<file path="config.mk">
export PLATFORM = asap7
export DESIGN_NAME = iod_delay_line_ctrl_flat
export DESIGN_NICKNAME = d
export VERILOG_FILES = /design/src/rtl/iod_delay_line_ctrl_if.sv /design/src/rtl/iod_delay_line_ctrl.sv /design/src/flat_wrapper.sv
export SDC_FILE = /design/constraint.sdc
export NUM_CORES = 1
export LEC_CHECK = 0
export BUFFER_PORTS_ARGS = -buffer_cell BUFx4_ASAP7_75t_R
export CAP_MARGIN = 10
export CORE_UTILIZATION = 50
export CORNER = TC
export CTS_BUF_LIST = BUFx2_ASAP7_75t_R
export CTS_CLUSTER_DIAMETER = 25
export DETAILED_ROUTE_END_ITERATION = 8
export PLACE_DENSITY = 0.84
export SKIP_CTS_REPAIR_TIMING = 1
export SYNTH_ARGS = -nofsm -noshare
export SYNTH_HDL_FRONTEND = slang
export SYNTH_SLANG_ARGS = --single-unit
export TNS_END_PERCENT = 10
</file>
<file path="constraint.sdc">
# times in ps, capacitances in fF
create_clock -name FAB_CLK -period 950 [get_ports FAB_CLK]
set_clock_uncertainty 10 [all_clocks]
set_input_delay 0 -clock FAB_CLK [delete_from_list [all_inputs] [get_ports FAB_CLK]]
set_output_delay 0 -clock FAB_CLK [all_outputs]
set_load 2 [all_outputs]
</file>
<file path="src/rtl/iod_delay_line_ctrl_if.sv">
// iod_delay_line_ctrl_if: requester and IOD-side bundle of the delay-line controller.
// master = training/VT requesters plus IOD, slave = the controller itself.
interface iod_delay_line_ctrl_if #(
    parameter int TAP_W = 7
);
    logic             LOAD_REQ;
    logic             TRAIN_VALID;
    logic [TAP_W-1:0] TRAIN_TARGET;
    logic             TRAIN_READY;
    logic             TRAIN_DONE;
    logic             VT_VALID;
    logic             VT_DIR;
    logic             VT_ACK;
    logic             DELAY_LINE_OUT_OF_RANGE;
    logic             DELAY_LINE_MOVE;
    logic             DELAY_LINE_DIRECTION;
    logic             DELAY_LINE_LOAD;
    logic [TAP_W-1:0] CUR_TAP;
    logic             BUSY;
    logic             OOR_ERR;

    modport master (
        output LOAD_REQ, TRAIN_VALID, TRAIN_TARGET,
        output VT_VALID, VT_DIR, DELAY_LINE_OUT_OF_RANGE,
        input  TRAIN_READY, TRAIN_DONE, VT_ACK,
        input  DELAY_LINE_MOVE, DELAY_LINE_DIRECTION,
        input  DELAY_LINE_LOAD, CUR_TAP, BUSY, OOR_ERR
    );

    modport slave (
        input  LOAD_REQ, TRAIN_VALID, TRAIN_TARGET,
        input  VT_VALID, VT_DIR, DELAY_LINE_OUT_OF_RANGE,
        output TRAIN_READY, TRAIN_DONE, VT_ACK,
        output DELAY_LINE_MOVE, DELAY_LINE_DIRECTION,
        output DELAY_LINE_LOAD, CUR_TAP, BUSY, OOR_ERR
    );
endinterface

</file>
<file path="src/rtl/iod_delay_line_ctrl.sv">
// iod_delay_line_ctrl: sequences one IOD delay line via MOVE/DIRECTION/LOAD.
// Define IOD_DLY_VT_TRACK_EN to enable the single-step VT-tracking requester.
module iod_delay_line_ctrl #(
    parameter int TAP_W         = 7,
    parameter int MAX_TAP       = 127,
    parameter int LOAD_TAP      = 1,
    parameter int SETTLE_CYCLES = 4
) (
    input logic                  FAB_CLK,
    input logic                  SYNC_RST,
    iod_delay_line_ctrl_if.slave bus
);
    typedef enum logic [2:0] {IDLE, LOAD, STEP, SETTLE, FINISH} state_t;

    localparam int CNT_W = $clog2(SETTLE_CYCLES + 1);
    localparam logic [TAP_W-1:0] MAX_T    = TAP_W'(MAX_TAP);
    localparam logic [TAP_W-1:0] LOAD_T   = TAP_W'(LOAD_TAP);
    localparam logic [CNT_W-1:0] CNT_INIT = CNT_W'(SETTLE_CYCLES - 1);

    state_t           state_q, state_d;
    logic [TAP_W-1:0] cur_q, tgt_q, train_tgt;
    logic [CNT_W-1:0] cnt_q;
    logic             own_train_q, dir_q, oor_q, done_q;
    logic             train_go, dir, owned;

    assign train_tgt = (bus.TRAIN_TARGET > MAX_T) ? MAX_T : bus.TRAIN_TARGET;
    assign train_go  = (state_q == IDLE) && !bus.LOAD_REQ && bus.TRAIN_VALID;
    assign dir       = (state_q == STEP) ? (tgt_q > cur_q) : dir_q;

`ifdef IOD_DLY_VT_TRACK_EN
    logic             own_vt_q, ack_q, vt_go, vt_rej;
    logic [TAP_W-1:0] vt_tgt;

    // VT_VALID is still high while its ACK shows; never serve it twice.
    assign vt_go  = (state_q == IDLE) && !bus.LOAD_REQ && !bus.TRAIN_VALID &&
                    bus.VT_VALID && !ack_q;
    assign vt_rej = bus.VT_DIR ? (cur_q == MAX_T) : (cur_q == '0);
    assign vt_tgt = bus.VT_DIR ? cur_q + 1'b1 : cur_q - 1'b1;
    assign owned  = own_train_q || own_vt_q;

    always_ff @(posedge FAB_CLK) begin
        if (SYNC_RST) begin
            own_vt_q <= 1'b0;
            ack_q    <= 1'b0;
        end else begin
            ack_q <= (vt_go && vt_rej) || ((state_q == FINISH) && own_vt_q);
            if (state_q == IDLE)
                own_vt_q <= vt_go && !vt_rej;
        end
    end
`else
    logic unused_vt;
    assign unused_vt = bus.VT_VALID ^ bus.VT_DIR;
    assign owned     = own_train_q;
`endif

    always_ff @(posedge FAB_CLK) begin
        if (SYNC_RST)
            state_q <= IDLE;
        else
            state_q <= state_d;
    end

    always_comb begin
        state_d = state_q;
        unique case (state_q)
            IDLE: begin
                if (bus.LOAD_REQ)
                    state_d = LOAD;
                else if (train_go)
                    state_d = (train_tgt == cur_q) ? FINISH : STEP;
`ifdef IOD_DLY_VT_TRACK_EN
                else if (vt_go && !vt_rej)
                    state_d = STEP;
`endif
            end
            LOAD:   state_d = SETTLE;
            STEP:   state_d = SETTLE;
            SETTLE: begin
                if (bus.DELAY_LINE_OUT_OF_RANGE)
                    state_d = FINISH;
                else if (cnt_q == '0) begin
                    if (cur_q != tgt_q)
                        state_d = STEP;
                    else
                        state_d = owned ? FINISH : IDLE;
                end
            end
            FINISH:  state_d = IDLE;
            default: state_d = IDLE;
        endcase
    end

    always_ff @(posedge FAB_CLK) begin
        if (SYNC_RST) begin
            cur_q       <= LOAD_T;
            tgt_q       <= LOAD_T;
            cnt_q       <= '0;
            dir_q       <= 1'b0;
            oor_q       <= 1'b0;
            own_train_q <= 1'b0;
            done_q      <= 1'b0;
        end else begin
            done_q <= (state_q == FINISH) && own_train_q;
            dir_q  <= dir;
            unique case (state_q)
                IDLE: begin
                    own_train_q <= train_go;
                    if (train_go)
                        tgt_q <= train_tgt;
`ifdef IOD_DLY_VT_TRACK_EN
                    else if (vt_go && !vt_rej)
                        tgt_q <= vt_tgt;
`endif
                end
                LOAD: begin
                    cur_q <= LOAD_T;
                    tgt_q <= LOAD_T;
                    oor_q <= 1'b0;
                    cnt_q <= CNT_INIT;
                end
                STEP: begin
                    cur_q <= dir ? cur_q + 1'b1 : cur_q - 1'b1;
                    cnt_q <= CNT_INIT;
                end
                SETTLE: begin
                    if (bus.DELAY_LINE_OUT_OF_RANGE)
                        oor_q <= 1'b1;
                    else if (cnt_q != '0)
                        cnt_q <= cnt_q - 1'b1;
                end
                default: ;
            endcase
        end
    end

    // Pulses are suppressed while reset is held so none escapes in that cycle.
    always_comb begin
        bus.DELAY_LINE_MOVE      = (state_q == STEP) && !SYNC_RST;
        bus.DELAY_LINE_LOAD      = (state_q == LOAD) && !SYNC_RST;
        bus.DELAY_LINE_DIRECTION = dir;
        bus.TRAIN_READY          = train_go && !SYNC_RST;
        bus.TRAIN_DONE           = done_q && !SYNC_RST;
        bus.BUSY                 = (state_q != IDLE);
        bus.CUR_TAP              = cur_q;
        bus.OOR_ERR              = oor_q;
`ifdef IOD_DLY_VT_TRACK_EN
        bus.VT_ACK               = ack_q && !SYNC_RST;
`else
        bus.VT_ACK               = 1'b0;
`endif
    end
endmodule
</file>
<file path="src/flat_wrapper.sv">
// flat-port wrapper written by rule: the top's interface ports become plain ports
module iod_delay_line_ctrl_flat 
#(
    parameter int TAP_W         = 7,
    parameter int MAX_TAP       = 127,
    parameter int LOAD_TAP      = 1,
    parameter int SETTLE_CYCLES = 4
)
  (FAB_CLK, SYNC_RST, bus_LOAD_REQ, bus_TRAIN_VALID, bus_TRAIN_TARGET, bus_VT_VALID, bus_VT_DIR, bus_DELAY_LINE_OUT_OF_RANGE, bus_TRAIN_READY, bus_TRAIN_DONE, bus_VT_ACK, bus_DELAY_LINE_MOVE, bus_DELAY_LINE_DIRECTION, bus_DELAY_LINE_LOAD, bus_CUR_TAP, bus_BUSY, bus_OOR_ERR);
  iod_delay_line_ctrl_if #(.TAP_W(TAP_W)) bus_i ();
  input logic FAB_CLK;
  input logic SYNC_RST;
  input wire logic [$bits(bus_i.LOAD_REQ)-1:0] bus_LOAD_REQ;
  input wire logic [$bits(bus_i.TRAIN_VALID)-1:0] bus_TRAIN_VALID;
  input wire logic [$bits(bus_i.TRAIN_TARGET)-1:0] bus_TRAIN_TARGET;
  input wire logic [$bits(bus_i.VT_VALID)-1:0] bus_VT_VALID;
  input wire logic [$bits(bus_i.VT_DIR)-1:0] bus_VT_DIR;
  input wire logic [$bits(bus_i.DELAY_LINE_OUT_OF_RANGE)-1:0] bus_DELAY_LINE_OUT_OF_RANGE;
  output wire logic [$bits(bus_i.TRAIN_READY)-1:0] bus_TRAIN_READY;
  output wire logic [$bits(bus_i.TRAIN_DONE)-1:0] bus_TRAIN_DONE;
  output wire logic [$bits(bus_i.VT_ACK)-1:0] bus_VT_ACK;
  output wire logic [$bits(bus_i.DELAY_LINE_MOVE)-1:0] bus_DELAY_LINE_MOVE;
  output wire logic [$bits(bus_i.DELAY_LINE_DIRECTION)-1:0] bus_DELAY_LINE_DIRECTION;
  output wire logic [$bits(bus_i.DELAY_LINE_LOAD)-1:0] bus_DELAY_LINE_LOAD;
  output wire logic [$bits(bus_i.CUR_TAP)-1:0] bus_CUR_TAP;
  output wire logic [$bits(bus_i.BUSY)-1:0] bus_BUSY;
  output wire logic [$bits(bus_i.OOR_ERR)-1:0] bus_OOR_ERR;
  assign bus_i.LOAD_REQ = bus_LOAD_REQ;
  assign bus_i.TRAIN_VALID = bus_TRAIN_VALID;
  assign bus_i.TRAIN_TARGET = bus_TRAIN_TARGET;
  assign bus_i.VT_VALID = bus_VT_VALID;
  assign bus_i.VT_DIR = bus_VT_DIR;
  assign bus_i.DELAY_LINE_OUT_OF_RANGE = bus_DELAY_LINE_OUT_OF_RANGE;
  assign bus_TRAIN_READY = bus_i.TRAIN_READY;
  assign bus_TRAIN_DONE = bus_i.TRAIN_DONE;
  assign bus_VT_ACK = bus_i.VT_ACK;
  assign bus_DELAY_LINE_MOVE = bus_i.DELAY_LINE_MOVE;
  assign bus_DELAY_LINE_DIRECTION = bus_i.DELAY_LINE_DIRECTION;
  assign bus_DELAY_LINE_LOAD = bus_i.DELAY_LINE_LOAD;
  assign bus_CUR_TAP = bus_i.CUR_TAP;
  assign bus_BUSY = bus_i.BUSY;
  assign bus_OOR_ERR = bus_i.OOR_ERR;
  iod_delay_line_ctrl #(.TAP_W(TAP_W), .MAX_TAP(MAX_TAP), .LOAD_TAP(LOAD_TAP), .SETTLE_CYCLES(SETTLE_CYCLES)) u_core (.FAB_CLK(FAB_CLK), .SYNC_RST(SYNC_RST), .bus(bus_i));
endmodule
</file>
**After elaboration in Yosys (flattened, before gate mapping)**

Index checks and enable logic that the tools add are counted.

- Register bits after elaboration: 24
- Latch bits: 0
- Bits in writable memories: 0
- Memory bits (read-only): 0
- Input port bits: 14
- Logic and storage cells: 64
- Memories kept: 0

- $add $sub $neg: 3
- $mul: 0
- Div/mod/pow operators: 0
- $lt $le $gt $ge: 1
- Equal/unequal tests: 12
- Shift-type cells: 0
- Mux-type cells: 18
- Bitwise logic cells: 0
- Reductions and logical operators: 22

Operators with widths:

| operator | count |
|---|---|
| 7-bit one-hot mux with 2 select lines | 2 |
| 3-bit two-way mux | 9 |
| 7-bit two-way mux | 2 |
| 3-bit one-hot mux with 3 select lines | 1 |
| 2-bit nonzero test | 4 |
| 7-bit by 1-bit adder with 7-bit output, second input constant | 1 |
| 7-bit == test | 1 |
| 7-bit greater-than comparator | 1 |
| 1-bit logical AND | 7 |
| 7-bit != test | 1 |
| 7-bit by 1-bit subtractor with 7-bit output, second input constant | 1 |
| 3-bit by 2-bit == test with 1-bit output, second input constant | 2 |
| 3-bit logical NOT | 2 |
| 3-bit by 2-bit != test with 1-bit output, second input constant | 2 |
| 3-bit one-hot mux with 2 select lines | 1 |
| 2-bit AND reduction | 3 |
| 3-bit nonzero test | 2 |
| 2-bit by 1-bit != test with 1-bit output, second input constant | 2 |
| 2-bit != test, second input constant | 2 |
| 3-bit by 1-bit == test with 1-bit output, second input constant | 1 |
| 3-bit == test, second input constant | 1 |
| 3-bit AND reduction | 1 |
| 3-bit by 1-bit subtractor with 3-bit output, second input constant | 1 |
| 1-bit logical NOT | 2 |
| other kinds (3) | 4 |

**Longest topological paths before layout**

Gate-level depths: netlist of the first run.

- Word-level depth: 6
- Mapped depth: 13

**Worst setup path before layout of the first run**

OpenSTA, ideal clock, no wires.

- Path type: register to register
- Start: register u_core.cur_q[6] (netlist: u_core.bus.CUR_TAP[6])
- End: register u_core.cur_q[6] (netlist: u_core.bus.CUR_TAP[6])
- Setup time: 18.0 ps
- Data arrival time: 411.0 ps
- Slack: 511.0 ps
- Cell stages (with the launch flop): 13
- Buffers on the path: 0
- Period minus slack after synthesis: 439.0 ps
- Path through: DFFHQNx1 XNOR2x2 OA211x2 AO221x1 AO211x2 AND2x2 INVx1 FAx1 OR5x1 INVx1 AND3x1 OA21x2 OA22x2

- Word-level cells in the longest chain between the ends: 4

RTL lines:

| item | line | source |
|---|---|---|
| from (decl) | iod_delay_line_ctrl.sv:21 | `logic [TAP_W-1:0] cur_q, tgt_q, train_tgt;` |
| from (signal assigned) | iod_delay_line_ctrl.sv:123 | `cur_q <= dir ? cur_q + 1'b1 : cur_q - 1'b1;` |
| 7-bit greater-than comparator | iod_delay_line_ctrl.sv:28 | `assign dir = (state_q == STEP) ? (tgt_q > cur_q) : dir_q;` |
| 1-bit two-way mux | iod_delay_line_ctrl.sv:28 |  |
| named net bus_DELAY_LINE_DIRECTION | flat_wrapper.sv:23 | `output wire logic [$bits(bus_i.DELAY_LINE_DIRECTION)-1:0] bus_DELAY_LINE_DIRECTION;` |
| 7-bit two-way mux | iod_delay_line_ctrl.sv:123 |  |
| 7-bit one-hot mux with 2 select lines | iod_delay_line_ctrl.sv:106 | `unique case (state_q)` |

The timed path passes the listed nets, and every way through them passes these cells.
A chain may end at the register's enable or synchronous reset.

**Worst setup path in the final report of the first run**

- Start: register u_core.cur_q[5] (netlist: u_core.bus.CUR_TAP[5])
- End: register u_core.cur_q[6] (netlist: u_core.bus.CUR_TAP[6])

- Word-level cells in the longest chain between the ends: 4

RTL lines:

| item | line |
|---|---|
| 7-bit greater-than comparator | iod_delay_line_ctrl.sv:28 |
| 1-bit two-way mux | iod_delay_line_ctrl.sv:28 |
| 7-bit two-way mux (*) | iod_delay_line_ctrl.sv:123 |
| 7-bit one-hot mux with 2 select lines (*) | iod_delay_line_ctrl.sv:106 |

Every way passes the cells marked *; elsewhere a longest branch is shown, timed or not.

==> results by stage, run 1 <==
Finish:
- The share of the core filled with cells in the final layout is 62.6%.
- The library cell used most frequently in the layout, excluding fill and tap cells, is BUFx2_ASAP7_75t_R.
- After routing the design area is 29.2 um^2.
- The number of antenna diodes in the final layout is 0.
- The number of nets in the final layout is 253.
- The filler cells instantiated in the layout total 254.
- The area added between synthesis and finish is 21.0%.
- The library cells used most frequently in the layout, excluding fill and tap cells, are BUFx2_ASAP7_75t_R (27), BUFx4_ASAP7_75t_R (25), DFFHQNx1_ASAP7_75t_R (24).
- Of the cells placed in the final design, the portion with a size suffix greater than 1 is 42.6%.

Power:
- The standby leakage power is 25.2 nW.
- The power per unit of standard cell area is 5620 nW/um^2.
- The maximum ir drop on the vdd rail is 1.28 mV.

Critical path:
- In this run the worst path has a maximum fanout of 8.
- At the worst endpoint, the required time is 986 ps.
- The endpoint identified for the worst register-to-register timing path is u_core.bus.CUR_TAP[6]$_SDFFE_PP0P_.
- The data arrival time of the critical path is 495 ps.
- The endpoint of the worst setup timing path is u_core.bus.CUR_TAP[6]$_SDFFE_PP0P_.
- The origin of the critical flop-to-flop path is u_core.bus.CUR_TAP[5]$_SDFFE_PP0P_.
- The count of cells along the worst register-to-register path is 12.
- The reg-to-reg setup timing slack is 491 ps.
- The setup path with the least slack is of type flop to flop.
- The start point of the critical path is u_core.bus.CUR_TAP[5]$_SDFFE_PP0P_.
- The startpoint class of the critical path is a flop.
- The worst setup path is captured at a flop.

Detailed routing:
- The number of DRC markers after the initial detailed-route iteration is 13.
- For this block, wires on M2 add up to 168 um.
- The count of nets left with antenna violations once routing finished came out at 0.
- For this run, design rule violations remaining after detail routing come to 0.
- The first TritonRoute pass finished after 4 iterations.
- The total routed wirelength is 460 um.
- The total length of routed M3 wires is 241 um.
- The highest metal layer with signal wires is M5.
- The average via count per standard cell is 6.66.
- Across all layers, the routed design uses 1910 vias.
- The routed length per instance is 1.60 um.
- The sum of M4 wire segment lengths after detailed routing is 37 um.

Status:
- The flow ran to the end, and the final reports show no timing, DRC or antenna violations.

Place:
- The total half-perimeter wirelength after legalization and detailed placement is 335 um.
- During placement, the flow inserted port buffers numbering 25.
- The congestion estimate from routability-driven global placement came to 0.511.
- At the placement stage, the worst setup path has a slack of 491 ps.
- The placed instances occupy a cell area of 27.2 um^2.

Timing:
- The max-slew violation count is 0.
- Static timing analysis puts the maximum clock frequency at 2180 MHz.
- The final period utilization is 48.4%.
- Subtracting the final worst setup slack from the clock period gives 459 ps.
- The final number of hold-violating endpoints came to 0.
- The worst pin sits at a relative slew slack of 57.9%.
- The final-report setup violation count is 0.
- Setup repair after global routing left no endpoint under its margin.
- Summed over all failing endpoints, the final setup total negative slack is 0 ps.
- At the pin with the least slew margin, the transition time is 135 ps.
- Setup slack on the critical path of the routed design comes to 491 ps.
- The worst hold slack across all endpoints is 2.11 ps.

Floorplan:
- The die is 8.95 um wide.
- The die span in y is 8.95 um.
- The starting utilization of the core area is 51.7%.
- The total number of placement rows is 25.
- The die covers 80.1 um^2.
- The area of the placeable core is 46.7 um^2.
- The number of I/O pins is 29.

CTS:
- The longest clock path from root to sink contains 2 buffers.
- Clock-pin slew was measured on the worst setup and hold paths at 45 ps.
- For the worst-skew pair, the clock arrives at the later sink with an insertion delay of 52 ps.
- TritonCTS built the clock tree.
- In this run the number of H-tree levels came out at 1.
- For this design, the sink count on the clock tree is 24.
- Counting the buffers created by CTS gives 3.
- The tree is rooted in a BUFx2_ASAP7_75t_R.

Global routing:
- Entering global routing, the biggest net connects 17 pins.
- Global routing used 6.89% of the available tracks.
- For this run the aggregate overflow at the end of global routing stands at 0.
- The first global-routing pass estimated 713 um of wire.
- The number of global-route vias before repair is 1705.

Synth:
- The cell area after synthesis is 24.1 um^2.
- The synthesized netlist contains 36 unique library cells.
- The synthesis warning total is 1.
- The number of nets in the synthesized netlist is 210.
- In the synthesized netlist, the number of instances is 195.
- The part of the Yosys area used for sequential elements is 29.0%.
- The synthesis-stage register bit count is 24.
- The mean instance size in the synthesized netlist is 0.124 um^2.

Flow run:
- The number of max-capacitance violations reported is 0.

Min path:
- The path class of the lowest-slack min-delay path is input pin to flop.
metrics by stage:
stage	total power [W]	std cells
2_1_floorplan	0.000135	195
3_3_place_gp	0.000148	259
3_5_place_dp	0.000149	259
4_1_cts	0.000162	263
5_1_grt	0.000170	287
6_report	0.000164	287
routing by layer:
layer | vias to the layer above | GRT usage [%]
M7 | - | 0
M6 | 0 | 0
M5 | 0 | 1.65
M4 | 19 | 2.41
M3 | 94 | 14.9
M2 | 1031 | 14.2
M1 | 766 | -
registers in the layout (all words and copies together), names as in the netlist:
name,cells
u_core.own_train_q,1
u_core.tgt_q,7
u_core.done_q,1
u_core.bus.CUR_TAP,7
u_core.dir_q,1
u_core.cnt_q,3
u_core.bus.OOR_ERR,1
u_core.state_q,3
synth_stat cells:
cell type | number | area (um^2)
INVx1_ASAP7_75t_R | 21 | 0.919
BUFx6f_ASAP7_75t_R | 2 | 0.292
OA22x2_ASAP7_75t_R | 2 | 0.292
XOR2x2_ASAP7_75t_R | 1 | 0.160
OAI21x1_ASAP7_75t_R | 3 | 0.350
OA211x2_ASAP7_75t_R | 10 | 1.17
AOI21x1_ASAP7_75t_R | 7 | 0.816
BUFx2_ASAP7_75t_R | 6 | 0.437
INVx2_ASAP7_75t_R | 3 | 0.175
AND5x1_ASAP7_75t_R | 4 | 0.467
OR3x1_ASAP7_75t_R | 6 | 0.525
AO21x1_ASAP7_75t_R | 13 | 1.14
AOI221x1_ASAP7_75t_R | 1 | 0.204
XNOR2x1_ASAP7_75t_R | 1 | 0.175
NOR3x1_ASAP7_75t_R | 2 | 0.321
AO32x1_ASAP7_75t_R | 2 | 0.233
DFFHQNx1_ASAP7_75t_R | 24 | 7.00
AO221x1_ASAP7_75t_R | 1 | 0.146
AOI211x1_ASAP7_75t_R | 3 | 0.525
NOR2x1_ASAP7_75t_R | 7 | 0.612
TIELOx1_ASAP7_75t_R | 1 | 0.0437
BUFx3_ASAP7_75t_R | 3 | 0.262
OA21x2_ASAP7_75t_R | 7 | 0.714
AND4x2_ASAP7_75t_R | 1 | 0.117
OR5x1_ASAP7_75t_R | 2 | 0.233
AND4x1_ASAP7_75t_R | 2 | 0.204
OR4x1_ASAP7_75t_R | 5 | 0.510
AND2x2_ASAP7_75t_R | 9 | 0.787
OR3x2_ASAP7_75t_R | 1 | 0.102
AO211x2_ASAP7_75t_R | 2 | 0.467
NAND2x1_ASAP7_75t_R | 12 | 1.05
INVx3_ASAP7_75t_R | 2 | 0.146
OAI22x1_ASAP7_75t_R | 3 | 0.437
XNOR2x2_ASAP7_75t_R | 10 | 1.60
FAx1_ASAP7_75t_R | 1 | 0.204
AND3x1_ASAP7_75t_R | 15 | 1.31
worst max-delay path, cell delays in order (launching register included):
cell                  delay, ps
DFFHQNx1_ASAP7_75t_R         87
XNOR2x1_ASAP7_75t_R          33
OA211x2_ASAP7_75t_R          43
AO221x1_ASAP7_75t_R          39
AO211x2_ASAP7_75t_R          32
AND2x2_ASAP7_75t_R           25
INVx1_ASAP7_75t_R            12
FAx1_ASAP7_75t_R             32
OR5x1_ASAP7_75t_R            53
INVx1_ASAP7_75t_R            10
AND3x1_ASAP7_75t_R           30
OA21x2_ASAP7_75t_R           25
OA22x2_ASAP7_75t_R           21
report_power, final:
part,switching (W),internal (W),total (W),leakage (nW)
Clock,0.00000986,0.00000375,0.0000136,0.281
Sequential,0.0000110,0.0000417,0.0000527,5.33
Combinational,0.0000481,0.0000497,0.0000978,19.6
layout make-up:
class	instances	area (um^2)	share of cell area (%)
clock buffers	3	0.219	0.749
clock inverters	1	0.0729	0.250
inverters	26	1.24	4.24
multi-input cells	133	14.9	50.9
flip-flops and latches	24	7.00	24.0
well taps	50	1.46	4.99
tie cells	1	0.0437	0.150
repair buffers	49	4.30	14.7
worst min path at each step:
stage                      start                              to  slack, ps  cells past startpoint
floorplan           bus_LOAD_REQ  u_core.state_q[0]$_SDFFE_PP0P_       -0.5                      2
global placement        SYNC_RST  u_core.state_q[0]$_SDFFE_PP0P_         21                      2
detailed placement      SYNC_RST  u_core.state_q[0]$_SDFFE_PP0P_         21                      2
CTS                     SYNC_RST  u_core.state_q[0]$_SDFFE_PP0P_        -43                      2
global route        bus_LOAD_REQ  u_core.state_q[2]$_SDFFE_PP0P_          2                      6
finish              bus_LOAD_REQ  u_core.state_q[2]$_SDFFE_PP0P_          2                      6
cells by family after synthesis:
family / after synthesis / synth area share [%]
simple gates: 66 / 25.8
compound gates: 54 / 26.9
buf+inv: 37 / 9.24
flops: 24 / 29.0
xor+xnor: 12 / 8.03
fa+ha+maj: 1 / 0.845
other cells: 1 / 0.181
Power figures use the tool's default switching activity.
==> inputs of run 2 (changes only) <==
--- a/config.mk
+++ b/config.mk
@@ -12,7 +12,7 @@
 export CTS_BUF_LIST = BUFx2_ASAP7_75t_R
 export CTS_CLUSTER_DIAMETER = 25
 export DETAILED_ROUTE_END_ITERATION = 8
-export PLACE_DENSITY = 0.84
+export PLACE_DENSITY = 0.87
 export SKIP_CTS_REPAIR_TIMING = 1
 export SYNTH_ARGS = -nofsm -noshare
 export SYNTH_HDL_FRONTEND = slang
==> constraint.sdc (replaced) <==
# times in ps, capacitances in fF
create_clock -name FAB_CLK -period 410 [get_ports FAB_CLK]
set_clock_uncertainty 10 [all_clocks]
set_input_delay 0 -clock FAB_CLK [delete_from_list [all_inputs] [get_ports FAB_CLK]]
set_output_delay 0 -clock FAB_CLK [all_outputs]
set_load 2 [all_outputs]
==> run 2 against run 1 <==
  * The flow now finishes with violations (hold timing)
  * Worst setup slack worse by 490 ps
  * Routed wire length up 10%
  * Via count is 6.2% higher
  * Utilization grew 4.3 points
  * Fmax grew 13%
  * Critical path type unchanged
  * Critical endpoint unchanged
  * Largest power group unchanged
==> results by stage, run 2 (synthesized netlist as in run 1, its figures left out) <==
Global routing:
- The M3 track utilization from global routing was 16.9% (was 14.9%).
- The global routing usage on M4 is 2.78% (was 2.41%).
- The overall routing resource usage is 7.68% (was 6.89%).
- The maximum number of pins on one net before global-route repair is 17 (unchanged).
- The global route total overflow is 0 (unchanged).
- The number of global-route vias before repair was 1818 (was 1705).
- The highest-utilization routing layer at the global route stage is M3 (unchanged).
- The M2 track utilization from global routing came to 15.1% (was 14.2%).
- The wire length of the first global-routing pass was 778 um (was 713 um).

Finish:
- The most common cell after layout, fill and taps aside was BUFx2_ASAP7_75t_R (unchanged).
- Most used cells in the layout excluding fill and tap cells: BUFx2_ASAP7_75t_R (28), BUFx4_ASAP7_75t_R (25), DFFHQNx1_ASAP7_75t_R (23) (was BUFx2_ASAP7_75t_R (27), BUFx4_ASAP7_75t_R (25), DFFHQNx1_ASAP7_75t_R (24)).
- The number of nets in the final layout is 275 (was 253).
- The number of diodes added for antenna fixing is 0 (unchanged).
- The final standard cell area without fillers is 31.2 um^2 (was 29.2 um^2).
- The share of post-route cells with drive strength above 1 is 48.6% (was 42.6%).
- The non-filler instance count after layout came to 309 (was 287).
- The area added between synthesis and finish came to 29.4% (was 21.0%).

CTS:
- The total number of H-tree levels is 1 (unchanged).
- The largest buffer count on any clock path came to 2 (unchanged).
- The number of clock buffers inserted by TritonCTS is 3 (unchanged).
- The clock tree root buffer cell is BUFx2_ASAP7_75t_R (unchanged).
- The clock sink total is 24 (unchanged).
- The clock latency on the worst-skew pair is 53 ps (was 52 ps).
- The register clock-pin slew on the reported worst setup and hold paths came to 45 ps (about the same).
- The CTS tree is built (unchanged).

Detailed routing:
- The routed length per instance is 1.64 um (was 1.60 um).
- The number of DRC markers after the initial detailed-route iteration is 18 (was 13).
- The via total after detailed routing is 2028 (was 1910).
- The average via count per standard cell is 6.56 (was 6.66).
- The iteration count of the initial detailed-routing pass is 3 (was 4).
- The post-detailed-route count of antenna-violating nets was 0 (unchanged).
- The total routed wirelength is 506 um (was 460 um).
- The remaining routing DRC violations is 0 (unchanged).

Timing:
- The upper clock frequency limit is 2460 MHz (was 2180 MHz).
- The post-route worst setup slack was 2.99 ps (was 491 ps).
- The final number of hold-violating endpoints came to 1 (was 0).
- The final-report setup violation count is 0 (unchanged).
- The worst hold slack across all endpoints was -0.115 ps (was 2.11 ps).
- The total negative slack for setup checks is 0 ps (unchanged).
- The actual slew at the worst max-slew pin is 136 ps (was 135 ps).
- The clock period minus worst slack is 407 ps (was 459 ps).
- The final period utilization is 99.3% (was 48.4%).
- The max-slew violation count was 0 (unchanged).
- The worst slew margin relative to its limit came to 57.5% (was 57.9%).
- Setup repair after global routing missed its margin: yes (was no).

Power:
- The total chip power was 0.000422 W (was 0.000164 W).
- The standby leakage power is 29.0 nW (was 25.2 nW).
- The maximum ir drop on the vdd rail is 2.88 mV (was 1.28 mV).
- The power per unit of standard cell area is 13500 nW/um^2 (was 5620 nW/um^2).

Critical path:
- The category of the most critical setup path is flop to flop (unchanged).
- The startpoint class of the critical path is a flop (unchanged).
- The data arrival time of the critical path came to 444 ps (was 495 ps).
- The critical-path maximum fanout is 3 (was 8).
- The capturing element type of the critical path was a flop (unchanged).
- The required time of the critical path is 447 ps (was 986 ps).

Place:
- The instance area after placement is 29.0 um^2 (was 27.2 um^2).
- The number of placed instances, taps included was 279 (was 259).
- The post-place setup slack is 1.30 ps (was 491 ps).
- The final weighted congestion in routability-driven placement was 0.519 (was 0.511).
- The quantity of I/O buffers inserted on ports is 25 (unchanged).
- The total half-perimeter wirelength after legalization and detailed placement was 377 um (was 335 um).

Floorplan:
- The area of the placeable core came to 46.7 um^2 (unchanged).
- The total number of placement rows came to 25 (unchanged).
- The starting utilization of the core area is 51.7% (unchanged).
- The die span in y is 8.95 um (unchanged).
- The width of the die is 8.95 um (unchanged).
- The number of I/O pins is 29 (unchanged).
- The floorplan die area is 80.1 um^2 (unchanged).

Status:
- The checks that failed: hold timing.
- Result of the run: finished with violations (was finished clean).

Flow run:
- The number of max-capacitance violations reported is 0 (unchanged).

Min path:
- The path class of the lowest-slack min-delay path is input pin to flop (unchanged).
run 2: final timing paths:
kind,slack [ps],end,cells past startpoint,from
max reg2reg,3,u_core.bus.CUR_TAP[6]$_SDFFE_PP0P_,12,u_core.bus.CUR_TAP[6]$_SDFFE_PP0P_
min,-0.1,u_core.state_q[2]$_SDFFE_PP0P_,6,bus_LOAD_REQ
min reg2reg,60,u_core.own_train_q$_SDFFE_PP0P_,2,u_core.own_train_q$_SDFFE_PP0P_
max,3,u_core.bus.CUR_TAP[6]$_SDFFE_PP0P_,12,u_core.bus.CUR_TAP[6]$_SDFFE_PP0P_
run 2: stage by stage:
stage | hold WS, ps | util (%)
2_1_floorplan | -0.485 | -
3_3_place_gp | 20.2 | 62.2
3_5_place_dp | 20.8 | 62.2
4_1_cts | -42.5 | 62.8
5_1_grt | -0.0881 | 66.9
6_report | -0.115 | 66.9
run 2: worst max-delay path: stages (launching register included):
cell and delay [ps]:
DFFHQNx1_ASAP7_75t_R 66, XNOR2x2_ASAP7_75t_R 39, OA211x2_ASAP7_75t_R 38, AO221x1_ASAP7_75t_R 39, AO211x2_ASAP7_75t_R 29, AND2x4_ASAP7_75t_R 22
INVx3_ASAP7_75t_R 7, FAx1_ASAP7_75t_R 20, OR5x1_ASAP7_75t_R 44, INVx1_ASAP7_75t_R 10, AND3x1_ASAP7_75t_R 30, OA21x2_ASAP7_75t_R 24
OA22x2_ASAP7_75t_R 21
run 2: layout make-up:
type	instances	area, um^2
clock buffers	3	0.219
clock inverters	1	0.0729
fillers	223	15.4
inverters	26	1.28
multi-input cells	133	14.9
flip-flops and latches	24	7.01
well taps	50	1.46
tie cells	1	0.0437
repair buffers	71	6.21
run 2: where the power goes:
group	switching [W]	internal [W]	leakage, nW
Sequential	0.0000139	0.0000968	5.38
Combinational	0.000135	0.000144	23.3
Clock	0.0000232	0.00000868	0.281
run 2: layer usage:
layer  part of all wire (%)  wire (um)  vias up
M1                        -          -      809
M6                        0          0        0
M2                       35        176     1077
M5                      3.4         17        0
M3                       54        272      123
M4                      7.9         40       19
M7                        0          0        -
==> inputs of run 3 (changes only) <==
--- a/config.mk
+++ b/config.mk
@@ -7,12 +7,14 @@
 export LEC_CHECK = 0
 export BUFFER_PORTS_ARGS = -buffer_cell BUFx4_ASAP7_75t_R
 export CAP_MARGIN = 10
+export CORE_MARGIN = 1
 export CORE_UTILIZATION = 50
 export CORNER = TC
 export CTS_BUF_LIST = BUFx2_ASAP7_75t_R
 export CTS_CLUSTER_DIAMETER = 25
 export DETAILED_ROUTE_END_ITERATION = 8
 export PLACE_DENSITY = 0.87
+export SETUP_SLACK_MARGIN = 50.0
 export SKIP_CTS_REPAIR_TIMING = 1
 export SYNTH_ARGS = -nofsm -noshare
 export SYNTH_HDL_FRONTEND = slang
==> run 3 against run 2 <==
  * The flow now finishes without violations
  * Clock-buffer cell count is the same
  * Largest power group unchanged
  * Largest cell class unchanged
  * Global-route usage unchanged
  * Highest routed layer unchanged
  * Routed wire length is 0.40% higher
==> results by stage, run 3 (synthesized netlist as in run 1, its figures left out) <==
Status:
- Result of the run: finished clean (was finished with violations).

Finish:
- The share of the core filled with cells in the final layout is 66.9% (unchanged).
- The area added between synthesis and finish is 29.4% (unchanged).
- The share of post-route cells with drive strength above 1 came to 48.6% (unchanged).
- The number of diodes added for antenna fixing is 0 (unchanged).
- Most used cells in the layout excluding fill and tap cells: BUFx2_ASAP7_75t_R (28), BUFx4_ASAP7_75t_R (25), DFFHQNx1_ASAP7_75t_R (23) (unchanged).
- The non-filler instance count after layout is 309 (unchanged).
- The most common cell after layout, fill and taps aside was BUFx2_ASAP7_75t_R (unchanged).
- The number of nets in the final layout is 275 (unchanged).

Global routing:
- The highest-utilization routing layer at the global route stage is M3 (unchanged).
- The wire length of the first global-routing pass is 778 um (unchanged).
- The M2 track utilization from global routing is 15.1% (unchanged).
- The overall routing resource usage is 7.68% (unchanged).
- The global route total overflow is 0 (unchanged).
- The M3 track utilization from global routing is 16.9% (unchanged).
- The global routing usage on M4 is 2.78% (unchanged).
- The maximum number of pins on one net before global-route repair is 17 (unchanged).
- The number of global-route vias before repair is 1818 (unchanged).

Place:
- The number of placed instances, taps included is 279 (unchanged).
- The final weighted congestion in routability-driven placement is 0.519 (unchanged).
- The quantity of I/O buffers inserted on ports is 25 (unchanged).
- The total half-perimeter wirelength after legalization and detailed placement is 377 um (unchanged).
- The post-place setup slack is 1.30 ps (unchanged).

Floorplan:
- The width of the die is 8.95 um (unchanged).
- The floorplan die area is 80.1 um^2 (unchanged).
- The area of the placeable core is 46.7 um^2 (unchanged).
- The total number of placement rows is 25 (unchanged).
- The die span in y came to 8.95 um (unchanged).
- The starting utilization of the core area is 51.7% (unchanged).
- The number of I/O pins is 29 (unchanged).

Detailed routing:
- The total routed wirelength is 508 um (was 506 um).
- The routed length per instance is 1.64 um (about the same).
- The post-detailed-route count of antenna-violating nets came to 0 (unchanged).
- The via total after detailed routing is 2031 (was 2028).
- The remaining routing DRC violations is 0 (unchanged).
- The average via count per standard cell came to 6.57 (was 6.56).
- The number of DRC markers after the initial detailed-route iteration is 19 (was 18).
- The iteration count of the initial detailed-routing pass is 3 (unchanged).

Power:
- The maximum ir drop on the vdd rail is 2.88 mV (about the same).
- The power per unit of standard cell area is 13500 nW/um^2 (about the same).
- The standby leakage power is 29.0 nW (about the same).
- The total chip power came to 0.000422 W (about the same).

CTS:
- The number of clock buffers inserted by TritonCTS was 3 (unchanged).
- The total number of H-tree levels is 1 (unchanged).
- The clock latency on the worst-skew pair is 53 ps (about the same).
- The clock sink total is 24 (unchanged).
- The largest buffer count on any clock path came to 2 (unchanged).
- The CTS tree is built (unchanged).
- The register clock-pin slew on the reported worst setup and hold paths is 45 ps (about the same).
- The clock tree root buffer cell is BUFx2_ASAP7_75t_R (unchanged).

Min path:
- The path class of the lowest-slack min-delay path is input pin to flop (unchanged).

Timing:
- The upper clock frequency limit is 2460 MHz (about the same).
- The final period utilization is 99.3% (about the same).
- The worst slew margin relative to its limit is 57.5% (about the same).
- The clock period minus worst slack is 407 ps (about the same).
- Setup repair after global routing missed its margin: yes (unchanged).
- The final number of hold-violating endpoints came to 0 (was 1).
- The max-slew violation count came to 0 (unchanged).
- The post-route worst setup slack is 3.06 ps (was 2.99 ps).
- The final-report setup violation count is 0 (unchanged).
- The actual slew at the worst max-slew pin is 136 ps (about the same).

Critical path:
- The critical-path maximum fanout came to 3 (unchanged).
- The category of the most critical setup path is flop to flop (unchanged).
- The capturing element type of the critical path is a flop (unchanged).
- The data arrival time of the critical path was 443 ps (was 444 ps).
- The startpoint class of the critical path is a flop (unchanged).
- The required time of the critical path was 447 ps (about the same).

Flow run:
- The number of max-capacitance violations reported is 0 (unchanged).
-- run 3: cell counts in the layout (fill, tap and decap cells not counted) --
No cell type changed its count.
-- run 3: per-layer routing --
layer / part of all wire (%) / wire length, um
M7: 0 / 0
M3: 54 / 272
M5: 3.1 / 16
M2: 35 / 179
M4: 7.9 / 40
M6: 0 / 0
-- run 3: power by group --
part | internal (W) | switching (W)
registers | 0.0000968 | 0.0000139
logic | 0.000144 | 0.000135
clock network | 0.00000868 | 0.0000231
total | 0.000250 | 0.000172
-- run 3: per-stage QoR --
stage	hold slack (ps)	area, um^2	setup TNS [ps]
final	0.171	31.2	0
after global routing	-0.0881	31.2	-10.5
after CTS	-42.5	29.3	-1.00
after detailed placement	20.8	29.0	0
after global placement	20.2	29.0	0
after floorplan	-0.485	24.2	-16.4
-- run 3: area by class of cell --
cell class / instances / area [um^2]
Clock buffer: 3 / 0.219
Sequential cell: 24 / 7.01
Multi-Input combinational cell: 133 / 14.9
Clock inverter: 1 / 0.0729
Inverter: 26 / 1.28
Tap cell: 50 / 1.46
Tie cell: 1 / 0.0437
Timing Repair Buffer: 71 / 6.21
Fill cell: 223 / 15.4
-- run 3: critical path, cell delays in order, from the launching register on --
cell and delay (ps):
DFFHQNx1_ASAP7_75t_R 66, XNOR2x2_ASAP7_75t_R 39, OA211x2_ASAP7_75t_R 38, AO221x1_ASAP7_75t_R 39, AO211x2_ASAP7_75t_R 29, AND2x4_ASAP7_75t_R 22
INVx3_ASAP7_75t_R 7, FAx1_ASAP7_75t_R 20, OR5x1_ASAP7_75t_R 44, INVx1_ASAP7_75t_R 11, AND3x1_ASAP7_75t_R 30, OA21x2_ASAP7_75t_R 24
OA22x2_ASAP7_75t_R 21
-- run 3: worst paths after layout --
kind,from,end,slack [ps],cells after the start
min reg2reg,u_core.own_train_q$_SDFFE_PP0P_,u_core.own_train_q$_SDFFE_PP0P_,60,2
min,bus_LOAD_REQ,u_core.state_q[2]$_SDFFE_PP0P_,0.2,6
max reg2reg,u_core.bus.CUR_TAP[6]$_SDFFE_PP0P_,u_core.bus.CUR_TAP[6]$_SDFFE_PP0P_,3,12
max,u_core.bus.CUR_TAP[6]$_SDFFE_PP0P_,u_core.bus.CUR_TAP[6]$_SDFFE_PP0P_,3,12
